==> src/rtl/uart_tx_fifo.sv <==
// rtl/uart_tx_fifo.sv - UART transmitter with byte FIFO, 8N1 (8E1 when UART_TX_PARITY_EN is defined)
module uart_tx_fifo #(
    parameter int CLK_DIV    = 54,
    parameter int OVERSAMPLE = 16,
    parameter int FIFO_AW    = 4
) (
    input  logic             aclk,
    input  logic             BTN_UP,
    input  logic [7:0]       tx_data,
    input  logic             tx_valid,
    output logic             tx_ready,
    output logic             UART_TX,
    output logic             tx_busy,
    output logic [FIFO_AW:0] fifo_count
);

    localparam int DEPTH  = 1 << FIFO_AW;
    localparam int BAUD_W = (CLK_DIV > 1) ? $clog2(CLK_DIV) : 1;
    localparam int TICK_W = (OVERSAMPLE > 1) ? $clog2(OVERSAMPLE) : 1;
    localparam logic [BAUD_W-1:0]  BAUD_MAX = BAUD_W'(CLK_DIV - 1);
    localparam logic [TICK_W-1:0]  TICK_MAX = TICK_W'(OVERSAMPLE - 1);
    localparam logic [BAUD_W-1:0]  BAUD_ONE = BAUD_W'(1);
    localparam logic [TICK_W-1:0]  TICK_ONE = TICK_W'(1);
    localparam logic [FIFO_AW:0]   PTR_ONE  = (FIFO_AW + 1)'(1);

    typedef enum logic [2:0] {
        S_IDLE,
        S_START,
        S_DATA,
`ifdef UART_TX_PARITY_EN
        S_PARITY,
`endif
        S_STOP
    } state_t;

    state_t              state, state_nx;
    logic [7:0]          mem [DEPTH];
    logic [FIFO_AW:0]    wptr, rptr;
    logic [BAUD_W-1:0]   baud_cnt;
    logic [TICK_W-1:0]   tick_cnt;
    logic [2:0]          bit_idx;
    logic [7:0]          shift;
    logic                tx_q;
    logic                line_nx;
    logic                pop;
    logic                push;
    logic                full;
    logic                empty;
    logic                bit_done;
    logic [7:0]          head;
`ifdef UART_TX_PARITY_EN
    logic                parity_q;
`endif

    // Extra pointer MSB distinguishes full from empty when the index bits match
    assign empty      = (wptr == rptr);
    assign full       = (wptr[FIFO_AW] != rptr[FIFO_AW]) &&
                        (wptr[FIFO_AW-1:0] == rptr[FIFO_AW-1:0]);
    assign push       = tx_valid && !full;
    assign head       = mem[rptr[FIFO_AW-1:0]];
    assign bit_done   = (baud_cnt == BAUD_MAX) && (tick_cnt == TICK_MAX);

    assign tx_ready   = !full;
    assign fifo_count = wptr - rptr;
    assign tx_busy    = (state != S_IDLE) || !empty;
    assign UART_TX    = tx_q;

    always_ff @(posedge aclk) begin
        if (push) begin
            mem[wptr[FIFO_AW-1:0]] <= tx_data;
        end
    end

    always_comb begin
        state_nx = state;
        pop      = 1'b0;
        line_nx  = 1'b1;
        case (state)
            S_IDLE: begin
                if (!empty) begin
                    pop      = 1'b1;
                    state_nx = S_START;
                end
            end
            S_START: begin
                line_nx = 1'b0;
                if (bit_done) state_nx = S_DATA;
            end
            S_DATA: begin
                line_nx = shift[0];
                if (bit_done && bit_idx == 3'd7) begin
`ifdef UART_TX_PARITY_EN
                    state_nx = S_PARITY;
`else
                    state_nx = S_STOP;
`endif
                end
            end
`ifdef UART_TX_PARITY_EN
            S_PARITY: begin
                line_nx = parity_q;
                if (bit_done) state_nx = S_STOP;
            end
`endif
            S_STOP: begin
                // Back-to-back frames: pop on the stop-bit end edge, no idle gap
                if (bit_done) begin
                    if (!empty) begin
                        pop      = 1'b1;
                        state_nx = S_START;
                    end else begin
                        state_nx = S_IDLE;
                    end
                end
            end
            default: state_nx = S_IDLE;
        endcase
    end

    always_ff @(posedge aclk) begin
        if (BTN_UP) begin
            state    <= S_IDLE;
            wptr     <= '0;
            rptr     <= '0;
            baud_cnt <= '0;
            tick_cnt <= '0;
            bit_idx  <= '0;
            shift    <= '0;
            tx_q     <= 1'b1;
`ifdef UART_TX_PARITY_EN
            parity_q <= 1'b0;
`endif
        end else begin
            state <= state_nx;
            tx_q  <= line_nx;
            if (push) wptr <= wptr + PTR_ONE;
            if (pop)  rptr <= rptr + PTR_ONE;

            // Clearing on pop keeps every bit exactly CLK_DIV*OVERSAMPLE clocks
            if (pop || state == S_IDLE) begin
                baud_cnt <= '0;
                tick_cnt <= '0;
            end else if (baud_cnt == BAUD_MAX) begin
                baud_cnt <= '0;
                tick_cnt <= (tick_cnt == TICK_MAX) ? '0 : tick_cnt + TICK_ONE;
            end else begin
                baud_cnt <= baud_cnt + BAUD_ONE;
            end

            if (pop) begin
                shift    <= head;
                bit_idx  <= '0;
`ifdef UART_TX_PARITY_EN
                parity_q <= ^head;
`endif
            end else if (state == S_DATA && bit_done) begin
                shift   <= {1'b0, shift[7:1]};
                bit_idx <= bit_idx + 3'd1;
            end
        end
    end

endmodule

==> config.mk <==
export PLATFORM = asap7
export DESIGN_NAME = uart_tx_fifo
export DESIGN_NICKNAME = d
export VERILOG_FILES = /design/src/rtl/uart_tx_fifo.sv
export SDC_FILE = /design/constraint.sdc
export NUM_CORES = 1
export LEC_CHECK = 0
export BUFFER_PORTS_ARGS = -buffer_cell BUFx3_ASAP7_75t_R
export CORE_MARGIN = 2.5
export CORE_UTILIZATION = 63
export CORNER = BC
export CTS_CLUSTER_DIAMETER = 8
export DETAILED_ROUTE_END_ITERATION = 8
export GPL_TIMING_DRIVEN = 1
export PLACE_DENSITY = 0.82
export SLEW_MARGIN = 10
export SYNTH_ARGS = -nofsm -noshare
export SYNTH_HDL_FRONTEND = slang
export SYNTH_SLANG_ARGS = --single-unit
==> constraint.sdc <==
# times in ps, capacitances in fF
create_clock -name aclk -period 240 [get_ports aclk]
set_input_delay 36 -clock aclk [delete_from_list [all_inputs] [get_ports aclk]]
set_output_delay 36 -clock aclk [all_outputs]
set_load 2 [all_outputs]
Yosys cells after proc, flatten, opt, wreduce, memory -nomap -nowiden
Memories as Yosys holds them, arrays and structs flattened. A register that Yosys moved wholly into a read port is not among the register bits.
Index checks and enable logic that the tools add are counted.

word-level totals
  register bits after elaboration = 35
  bits in writable memories = 128
  input bits = 11
  word-level logic and storage cells = 61
  memories kept = 1

memories
  name  depth  bits a word  read ports  clocked after memory_dff  write ports  line  text
  mem   16     8            1           1                         1            37    logic [7:0] mem [DEPTH];

operators by class
  add/sub/neg operators = 6
  eq/ne operators = 13
  multiplexer cells = 17
  reductions and logical operators = 16

operators by type and width
  cell                   number
  $mux W8                2
  $mux W3                4
  $mux W4                3
  $pmux W3 S4            1
  $add A5 B1 Y5 const B  2
  $ne A2 B2 Y1 const B   4
  $add A6 B1 Y6 const B  1
  $eq A3 B2 Y1 const B   2
  $eq A6 B6 Y1 const B   1
  $eq A5 B5 Y1           1
  $logic_and A1 B1 Y1    5
  $mux W1                5
  $sub A5 B5 Y5          1
  $add A4 B1 Y4 const B  1
  $eq A4 B4 Y1           1
  $eq A4 B4 Y1 const B   1
  $pmux W1 S2            2
  $reduce_and A4 Y1      1
  $reduce_or A2 Y1       2
  $add A3 B1 Y3 const B  1
  $eq A3 B1 Y1 const B   1
  $eq A3 B3 Y1 const B   1
  $logic_not A3 Y1       1
  $reduce_bool A3 Y1     1
  5 further kinds        7

Logic depth before layout (Yosys ltp)
Gate-level depths: netlist (run 1).

  depth after elaboration = 6
  depth in mapped cells = 10

Least setup slack after synthesis (run 1)
No wires, ideal clock.

  kind = register -> register
  from = register wptr[1]
  to = memory mem[2][6]
  setup time = 15.0 ps
  data arrival time = 216.6 ps
  slack = 8.3 ps
  stages on the path, launching flop included = 9
  period minus slack after synthesis = 231.7 ps
  path through = DFFHQNx1 BUFx3 XOR2x2 OR5x2 BUFx6f AND5x2 BUFx3 NOR2x1 AO21x2

between the ends
  cells in the longest elaborated chain, start to end = 6

RTL lines
  what                           line  text
  from (decl)                    38    logic [FIFO_AW:0] wptr, rptr;
  from (signal assigned)         136   if (push) wptr <= wptr + PTR_ONE;
  $eq A4 B4 Y1                   58    (wptr[FIFO_AW-1:0] == rptr[FIFO_AW-1:0]);
  $logic_and A1 B1 Y1            57    assign full = (wptr[FIFO_AW] != rptr[FIFO_AW]) &&
  $logic_not A1 Y1               59    assign push = tx_valid && !full;
  $logic_and A1 B1 Y1            59
  $mux W1                        69    if (push) begin
  $mux W1 (implied by the code)  70    mem[wptr[FIFO_AW-1:0]] <= tx_data;
  to (decl)                      37

Several ways; a longest one is shown, not always the timed one.

Final worst setup path (run 1)
  from = register rptr[0]
  to = output fifo_count[4]

between the ends
  cells in the longest elaborated chain, start to end = 1

RTL lines
  what                    line  text
  from (decl)             38
  from (signal assigned)  137   if (pop) rptr <= rptr + PTR_ONE;
  $sub A5 B5 Y5           64    assign fifo_count = wptr - rptr;
  to (decl)               14    output logic [FIFO_AW:0] fifo_count

Every way passes these cells.

==> flow_summary_export.csv, run 1 <==
group,metric,value,unit
power,peakVddDrop,8.320,mV
logic_synthesis,synth_cell_type_count,38,
logic_synthesis,async_reset_ff_share,0,%
critical_path,crit_family,"adder cells",
timing,finalWorstSetupSlack,-39.72,ps
critical_path,worstRegToRegCells,10,
logic_synthesis,ys.flop_type,"DFFHQNx1",
timing,tightest_slew,113.1,ps
power,combPwrFrac,31.4,%
grt,gr-total-overflow,0,
power,p_int,2.551,mW
die,fp.coreArea,186.6,sq um
power,p_leak,89.35,nW
routing,wl_per_cell,2.198,um
critical_path,setup.worst_path.class,"flip-flop to primary output",
final_layout,num-fill-cells,920,
final_layout,drive_gt1_share,27.80,%
routing,drtAntennaViolNets,0,
timing,rsz0062_at_grt,"yes",
clock_network,cts_max_path_buffers,2,
critical_path,required,204,ps
logic_synthesis,ys_ff_latch,166,
power,p_total,3.650,mW
power,pwr-share-clk,29.4,%
grt,grt_usage,7.537,%
clock_network,cts_tree,"built",
routing,dr_total_vias,8124,
grt,grt_util_m3,15.19,%
die,die_width,18.90,um
run_status,status,"finished with violations",
routing,remaining_drc_errors,0,
logic_synthesis,synth.top_cell.area_share,39.74,%
logic_synthesis,ys_warn_count,1,
die,rows,50,
power,p_sw,1.099,mW
logic_synthesis,avgSynthCellArea,0.1304,sq um
logic_synthesis,syn_inst,934,
critical_path,cp_data_arrival_time,244,ps
critical_path,slowest_stage,"DFFHQNx1",
routing,wl,2339,um
placement,portBuffers,18,
final_layout,multiInputGateArea,61.73,sq um
placement,gp_congestion,0.5645,
timing,fmax,3575,MHz
clock_network,root_buffer,"BUFx4",
power,power_frac_seq,39.2,%
run_status,violations,"setup timing",
grt,grt_pass1_vias,6977,
timing,whs,1.014,ps
run,maxCapViolCount,0,
power,switching_share,30.11,%
final_layout,seq_area,48.43,sq um
final_layout,area_growth,8.044,%
hold_path,hold_depth,2,
critical_path,worstSetupEndpointType,"primary output",
timing,fin_crit,279.7,ps
hold_path,min_path_type,"primary input to flip-flop",
critical_path,path_buf_inv,3,
power,powerDensity,27730,nW/um^2
clock_network,htreeDepth,4,
timing,setup_violations,5,
clock_network,cts.sinks,166,
grt,grt_max_degree,49,
final_layout,diodes,0,
die,io_pins,19,
clock_network,cts_buffers,17,
logic_synthesis,synth_fp_nets,948,
final_layout,fin_util,70.52,%
critical_path,path_cells,"INVx2 -> AND2x4 -> FAx1 -> FAx1 -> INVx1 -> FAx1 -> XNOR2x2 -> BUFx6f",
critical_path,start_kind,"flip-flop",
placement,place_ws,3.260,ps
logic_synthesis,synth_common_cells,"166 x DFFHQNx1, 104 x NOR2x1, 101 x AO21x1",
placement,dpl.hpwl,1509,um
die,start_util,65.27,%
critical_path,cpMostUsedCell,"FAx1",
routing,via_per_inst,7.635,
grt,busiest_layer,"M2",
final_layout,fin_cells,1064,
grt,grt_pass1_wl,3542,um
timing,finalHoldViolations,0,
grt,m4_usage,1.627,%
routing,drt_iter0_markers,291,
clock_network,path_clk_slew,14,ps
timing,fin_skew,3.813,ps
die,die_h,18.90,um
timing,slew_viol_final,0,
final_layout,nNetsFinal,966,
logic_synthesis,seq_area_frac_synth,39.74,%
clock_network,clk_latency,63,ps
logic_synthesis,yosys.area.top_type,"DFFHQNx1",
logic_synthesis,synth.area.top_cells,"DFFHQNx1 40%, NOR2x1 7.5%, AO21x1 7.3%",
logic_synthesis,synth_most_common_cell,"DFFHQNx1",
grt,grt_util_m2,18.05,%
critical_path,crit_fanout,2,
timing,min_period_over_period,116.5,%
timing,maxSlewHeadroom,64.65,%
die,die_area,357.4,sq um
critical_path,crit_cells,8,
placement,dp_cells,1005,
critical_path,cpPeakStageDelay,41,ps
logic_synthesis,syn_area,121.8,sq um
routing,dr.pass1.iters,4,
[final timing paths]
path	from	endpoint	slack, ps
max	rptr[0]	fifo_count[4]	-40
min	tx_data[0]	mem[12][0]	1
max reg2reg	rptr[0]	mem[11][4]	2
min reg2reg	mem[13][3]	mem[13][3]	35
[kinds of logic (layout without fill, tap and decap cells)]
family,count (synthesis),in the layout,share of synthesized area [%]
AO/OA/AOI/OAI,256,256,23.51
XOR/XNOR,15,15,1.987
buffers and inverters,181,208,9.971
flip-flops,166,166,39.74
adder cells (fa/ha/maj),3,3,0.5028
AND/OR/NAND/NOR,313,316,24.29
[power by group through the flow]
stage	Sequential [mW]	Clock, mW	Combinational, mW
after floorplan	1.46	0	0.944
after global placement	1.47	0	1.07
after detailed placement	1.47	0	1.08
after CTS	1.43	1.07	1.12
after global routing	1.44	1.10	1.19
final	1.43	1.07	1.15
[metrics by stage]
| step | area (sq um) | setup TNS, ps |
|---|---|---|
| after floorplan | 121.8 | 0 |
| after global placement | 122.1 | 0 |
| after detailed placement | 122.1 | 0 |
| after CTS | 129.7 | -90.01 |
| after global routing | 131.6 | -154.5 |
| final | 131.6 | -99.77 |
[per-layer routing]
layer | vias to the layer above | wire length, um
M7 | - | 0
M6 | 0 | 0
M5 | 0 | 49
M4 | 44 | 242
M3 | 517 | 1171
M2 | 4399 | 876
M1 | 3164 | -
[registers in the layout, summed over array words and instances (netlist names), named ones only]
| register | flops |
|---|---|
| UART_TX | 1 |
| baud_cnt | 6 |
| bit_idx | 3 |
| mem | 128 |
| rptr | 5 |
| shift | 8 |
| state | 2 |
| tick_cnt | 4 |
| wptr | 5 |
[cell usage in the layout, fill, tap and decap left out, types with 3 or more instances in the layout]
cell type / Yosys / final
OR2x2: 6 / 6
OA31x2: 4 / 4
OR5x1: 5 / 5
OR3x1: 35 / 35
BUFx12: 0 / 4
FAx1: 3 / 3
AND4x1: 14 / 13
AO31x2: 5 / 5
BUFx3: 13 / 53
BUFx6f: 13 / 20
OAI21x1: 35 / 35
INVx1: 96 / 95
OA21x2: 19 / 19
OA211x2: 57 / 57
AO21x2: 7 / 7
NAND2x1: 97 / 96
AOI21x1: 9 / 9
BUFx2: 51 / 6
NOR2x1: 104 / 104
AO21x1: 101 / 101
AO32x1: 8 / 8
AND5x1: 1 / 4
AND2x2: 18 / 17
BUFx10: 0 / 16
INVx3: 0 / 3
OR4x1: 4 / 4
XNOR2x2: 10 / 10
AO211x2: 5 / 5
OA221x2: 4 / 4
XOR2x2: 4 / 4
AND3x1: 18 / 18
AND5x2: 8 / 8
DFFHQNx1: 166 / 164
[layout make-up]
cell class,instances,share of cell area (%)
repair buffers,80,6.271
well taps,100,2.216
flip-flops and latches,166,36.80
clock buffers,25,4.110
multi-input cells,590,46.91
inverters,97,3.268
clock inverters,6,0.4210
[timing repair]
item	CTS	global route
setup endpoints to repair	5	83
pin swaps	9	8
gates cloned	0	4
hold buffers	4	1
setup buffers	11	9
hold endpoints to repair	12	1
resized for setup	11	18
No activity file was read; power rests on OpenSTA's default activity.
==> run 2: changes to the inputs <==
CELL_PAD_IN_SITES_DETAIL_PLACEMENT = 0   (was unset)
CELL_PAD_IN_SITES_GLOBAL_PLACEMENT = 1   (was unset)
CORE_UTILIZATION = 51   (was 63)
PLACE_DENSITY = unset   (was 0.82)
PLACE_DENSITY_LB_ADDON = 0.1   (was unset)
==> run 2 against run 1 <==
Effect of this change: routed wire length increased by 1.7%; final area down 0.97%; the flow still finishes with violations (setup timing); worst hold slack improved by 0.60 ps; maximum frequency is 0.16% higher; via count fell by 2.2%; cell count is 0.85% higher; clock power shrank 11%; global-route usage shrank 0.62 points; utilization down 15 points; die area up 17%; critical endpoint unchanged.
==> flow_summary_export.csv, run 2 (synthesized netlist as in run 1, its figures left out) <==
group,metric,value,unit
timing,finalHoldViolations,0,
placement,dpl_cell_area,122.6,sq um
final_layout,diodes,0,
routing,wl_per_cell,2.217,um
final_layout,final_cell_mix,"165 x DFFHQNx1, 104 x NOR2x1, 101 x AO21x1",
die,die_h,20.45,um
clock_network,root_buffer,"BUFx4",
clock_network,cts_max_path_buffers,2,
placement,dpl.hpwl,1626,um
critical_path,required,204,ps
routing,dr_total_vias,7949,
critical_path,timing.rr.end,"mem[6][1]",
clock_network,htreeDepth,4,
power,combPwrFrac,32.4,%
die,die_area,418.4,sq um
critical_path,crit_fanout,2,
die,fp.coreArea,232.7,sq um
timing,slew_viol_final,0,
clock_network,cts_buffers,17,
hold_path,min_to,"mem[2][7]",
grt,grt_pass1_wl,3702,um
timing,min_period_over_period,116.4,%
power,p_sw,1.113,mW
power,power_frac_seq,40.5,%
routing,via_per_inst,7.408,
run_status,violations,"setup timing",
grt,gr-total-overflow,0,
critical_path,worstSetupEndpointType,"primary output",
clock_network,clk_latency,64,ps
routing,dr.pass1.iters,4,
final_layout,num-fill-cells,1177,
timing,fin_skew,4.739,ps
critical_path,setup.worst_path.class,"flip-flop to primary output",
die,rows,56,
critical_path,cp_data_arrival_time,243,ps
timing,finalWorstSetupSlack,-39.26,ps
final_layout,layout_commonest_cell,"DFFHQNx1",
final_layout,multiInputGateArea,61.28,sq um
critical_path,worstRegToRegCells,9,
clock_network,cts.sinks,166,
timing,fmax,3581,MHz
hold_path,hold_depth,2,
power,switching_share,31.59,%
die,io_pins,19,
final_layout,final_area,130.3,sq um
final_layout,area_growth,6.991,%
placement,portBuffers,18,
run_status,status,"finished with violations",
critical_path,rr_startpoint,"rptr[0]",
final_layout,seq_area,48.42,sq um
power,p_total,3.523,mW
power,pwr-share-clk,27.1,%
critical_path,r2r_setup_slack,7,ps
power,peakVddDrop,8.957,mV
final_layout,drive_gt1_share,27.68,%
timing,maxSlewHeadroom,67.01,%
final_layout,nNetsFinal,962,
critical_path,start_kind,"flip-flop",
routing,drtAntennaViolNets,0,
timing,fin_crit,279.3,ps
timing,tightest_slew,105.6,ps
final_layout,largest_register_ffs,128,
power,powerDensity,27040,nW/um^2
power,p_leak,87.03,nW
grt,grt_usage,6.920,%
timing,rsz0062_at_grt,"yes",
grt,grt_max_degree,48,
clock_network,cts_tree,"built",
run,maxCapViolCount,0,
die,start_util,52.34,%
routing,wl,2379,um
placement,gp_congestion,0.5463,
power,p_int,2.410,mW
routing,drt_iter0_markers,177,
clock_network,path_clk_slew,14,ps
timing,setup_violations,5,
routing,remaining_drc_errors,0,
hold_path,hold_start,"tx_data[7]",
die,die_width,20.45,um
grt,grt_pass1_vias,7012,
hold_path,min_path_type,"primary input to flip-flop",
## run 2: cell types whose count changed in the layout (fill, tap and decap cells not counted), sizes merged
| cell | previous run | this run |
|---|---|---|
| AND5 | 12 | 9 |
| INV | 103 | 107 |
| BUF | 105 | 100 |
| CKINVDC | 0 | 1 |
## run 2: metrics by stage
stage | cells | setup TNS (ps) | setup slack (ps) | util [%] | hold slack (ps)
floorplan | 934 | 0 | 8.322 | - | 34.04
global placement | 1019 | 0 | 10.66 | 52.67 | 34.70
detailed placement | 1019 | 0 | 8.145 | 52.67 | 35.04
CTS | 1068 | -107.8 | -40.87 | 55.76 | 1.174
global route | 1073 | -142.3 | -50.02 | 56.00 | 0.05562
finish | 1073 | -91.41 | -39.26 | 56.00 | 1.613
## run 2: what timing repair did
item	in CTS	in global routing
hold endpoints to repair	14	1
resized for setup	11	7
hold buffers	4	1
setup endpoints to repair	5	102
pin swaps	6	3
setup buffers	13	5
## run 2: worst max path at each step
stage                  from             to  slack (ps)  cells past startpoint
global placement    rptr[0]      mem[3][0]          11                      7
global route        rptr[0]  fifo_count[3]         -50                      8
CTS                 wptr[0]  fifo_count[4]         -41                      7
floorplan           wptr[1]      mem[2][6]           8                      8
finish              rptr[0]  fifo_count[4]         -39                      8
detailed placement  rptr[0]      mem[3][2]           8                      7
## run 2: power by group through the flow
stage | Combinational, mW | Clock [mW] | Sequential, mW
6_report | 1.14 | 0.955 | 1.43
5_1_grt | 1.19 | 0.994 | 1.44
4_1_cts | 1.12 | 0.963 | 1.43
3_5_place_dp | 1.08 | 0 | 1.47
3_3_place_gp | 1.08 | 0 | 1.47
2_1_floorplan | 0.944 | 0 | 1.46
## run 2: layout make-up
cell class / count / share of cell area [%]
Multi-Input combinational cell: 587 / 47.02
Sequential cell: 166 / 37.16
Timing Repair Buffer: 79 / 5.851
Inverter: 97 / 3.289
Clock buffer: 21 / 3.189
Tap cell: 112 / 2.506
Clock inverter: 11 / 0.9846
## run 2: metal layers
layer  track usage (%)  vias to the layer above  share of wire [%]  wire length (um)
M7                   0                        -                  0                 0
M6                   0                        0                  0                 0
M5               1.365                        0                1.6                37
M4               1.312                       32                7.4               177
M3               13.36                      372                 48              1132
M2               17.48                     4400                 43              1032
M1                   -                     3145                  -                 -
## run 2: critical path: stages, from the launching register on
cell	delay [ps]
DFFHQNx1	39
INVx1	12
AND2x2	17
FAx1	17
FAx1	21
INVx1	13
FAx1	19
XNOR2x2	29
BUFx3	14
==> run 3: changes to the inputs <==
CORE_UTILIZATION = 55   (was 51)
clock period = 362 ps   (was 240 ps; I/O delays follow)
==> run 3 against run 2 <==
Effect of this change: the run now ends clean; sequential cell count did not move; combinational power fell by 41%; highest routed layer unchanged; sequential share of layout area rose by 1.2 points; power fell by 31%; register-to-register slack improved by 74 ps; critical endpoint unchanged.
==> flow_summary_export.csv, run 3 (synthesized netlist as in run 1, its figures left out) <==
group,metric,value,unit
placement,portBuffers,18,
final_layout,area_growth,3.567,%
routing,wl_m2,973,um
routing,dr.pass1.iters,4,
die,die_width,19.88,um
critical_path,crit_fanout,10,
critical_path,startpoint,"wptr[2]",
final_layout,diodes,0,
grt,grt_pass1_wl,3598,um
final_layout,final_cell_mix,"165 x DFFHQNx1, 104 x NOR2x1, 101 x AO21x1",
placement,dpl_cell_area,119.3,sq um
power,p_total,2.436,mW
grt,grt_util_m3,14.42,%
clock_network,cts_post_setup_buffers_inserted,0,
critical_path,cpPeakStageDelay,67,ps
timing,finalWorstSetupSlack,36.45,ps
clock_network,post_cts_resized,0,
routing,dr_total_vias,7565,
grt,busiest_layer,"M2",
power,powerDensity,19310,nW/um^2
clock_network,path_clk_slew,13,ps
timing,min_period_over_period,89.93,%
clock_network,holdBufCountCts,0,
critical_path,setup.worst_path.class,"flip-flop to primary output",
critical_path,slowest_stage,"DFFHQNx1",
timing,setup_violations,0,
critical_path,rr_startpoint,"wptr[2]",
routing,via_per_inst,7.461,
die,die_h,19.88,um
timing,setup_tns,0,ps
final_layout,final_area,126.1,sq um
clock_network,clk_latency,63,ps
grt,gr-total-overflow,0,
clock_network,htreeDepth,4,
grt,grt_max_degree,58,
routing,remaining_drc_errors,0,
placement,place_ws,83.28,ps
critical_path,required,308,ps
critical_path,path_cells,"INVx1 -> FAx1 -> INVx1 -> FAx1 -> XNOR2x2 -> BUFx3",
final_layout,drive_gt1_share,23.07,%
die,start_util,56.46,%
critical_path,timing.rr.end,"mem[13][2]",
routing,wl,2300,um
timing,rsz0062_at_grt,"no",
die,rows,54,
clock_network,cts_tree,"built",
critical_path,crit_path_end,"fifo_count[4]",
final_layout,layout_commonest_cell,"DFFHQNx1",
die,die_area,395.3,sq um
clock_network,root_buffer,"BUFx4",
grt,grt_usage,7.114,%
clock_network,cts_buffers,17,
routing,wl_m4,153,um
final_layout,largest_register_ffs,128,
hold_path,hold_depth,2,
final_layout,nNetsFinal,907,
grt,grt_pass1_vias,6911,
clock_network,cts_max_path_buffers,2,
power,peakVddDrop,6.645,mV
die,io_pins,19,
timing,slew_viol_final,0,
die,fp.coreArea,215.7,sq um
critical_path,worstSetupEndpointType,"primary output",
grt,grt_util_m2,17.10,%
hold_path,hold_start,"BTN_UP",
power,p_leak,81.10,nW
critical_path,cp_data_arrival_time,271,ps
placement,dpl.hpwl,1568,um
timing,fin_skew,4.455,ps
routing,drtAntennaViolNets,0,
clock_network,cts.sinks,166,
final_layout,num-fill-cells,1080,
critical_path,worstRegToRegCells,5,
routing,wl_m3,1143,um
timing,maxSlewHeadroom,61.54,%
routing,wl_per_cell,2.268,um
critical_path,start_kind,"flip-flop",
timing,tightest_slew,123.1,ps
run,maxCapViolCount,0,
timing,finalHoldViolations,0,
routing,drt_iter0_markers,232,
placement,gp_congestion,0.5576,
critical_path,r2r_setup_slack,82,ps
timing,fmax,3072,MHz
hold_path,min_path_type,"primary input to flip-flop",
grt,m4_usage,1.680,%
run_status,status,"finished, final reports clean",
timing,fin_crit,325.5,ps
run 3: cell types whose count changed in the layout (fill, tap and decap cells not counted):
| cell | change |
|---|---|
| BUFx3 | -37 |
| INVx5 | -2 |
| BUFx4f | -2 |
| BUFx6f | -12 |
| BUFx2 | -4 |
| INVx6 | +2 |
| INVx3 | -4 |
| CKINVDCx6p67 | -1 |
| AND4x1 | +2 |
| BUFx12 | +2 |
| BUFx5 | -1 |
| AND4x2 | -2 |
| BUFx24 | +4 |
run 3: final cells by class:
class / count / area, sq um / area share, %
multi-input combinational: 587 / 61.25 / 48.56
sequential: 166 / 48.42 / 38.38
clock buffer: 26 / 6.211 / 4.924
inverter: 97 / 4.287 / 3.398
tap: 108 / 3.149 / 2.497
timing repair buffer: 24 / 2.158 / 1.711
clock inverter: 6 / 0.6707 / 0.5317
run 3: critical path: cells and delay by family (launching register included):
family	cells	cell delay, ps
XOR/XNOR	1	30
adder cells (fa/ha/maj)	2	43
buffers and inverters	3	67
flip-flops	1	67
run 3: worst min-delay path by stage:
stage	end	slack, ps
after detailed placement	mem[14][0]	35
after floorplan	mem[5][5]	34
final	UART_TX	7
after global routing	UART_TX	4
after CTS	UART_TX	6
after global placement	mem[5][0]	35
run 3: routing by layer:
metal	share of wire, %	vias up
M1	-	3036
M2	42	4229
M3	50	273
M4	6.7	27
M5	1.2	0
M6	0	0
M7	0	-
run 3: report_power, final:
| part | internal, mW | switching (mW) | leakage (nW) |
|---|---|---|---|
| Clock | 0.505 | 0.293 | 6.63 |
| Sequential | 0.870 | 0.101 | 23.6 |
| Combinational | 0.341 | 0.327 | 50.9 |
run 3: stage by stage:
stage	utilization [%]	std cells	hold WS [ps]
2_1_floorplan	-	934	34.04
3_3_place_gp	55.29	982	34.79
3_5_place_dp	55.29	982	35.10
4_1_cts	58.48	1014	5.694
5_1_grt	58.48	1014	3.839
6_report	58.48	1014	6.889
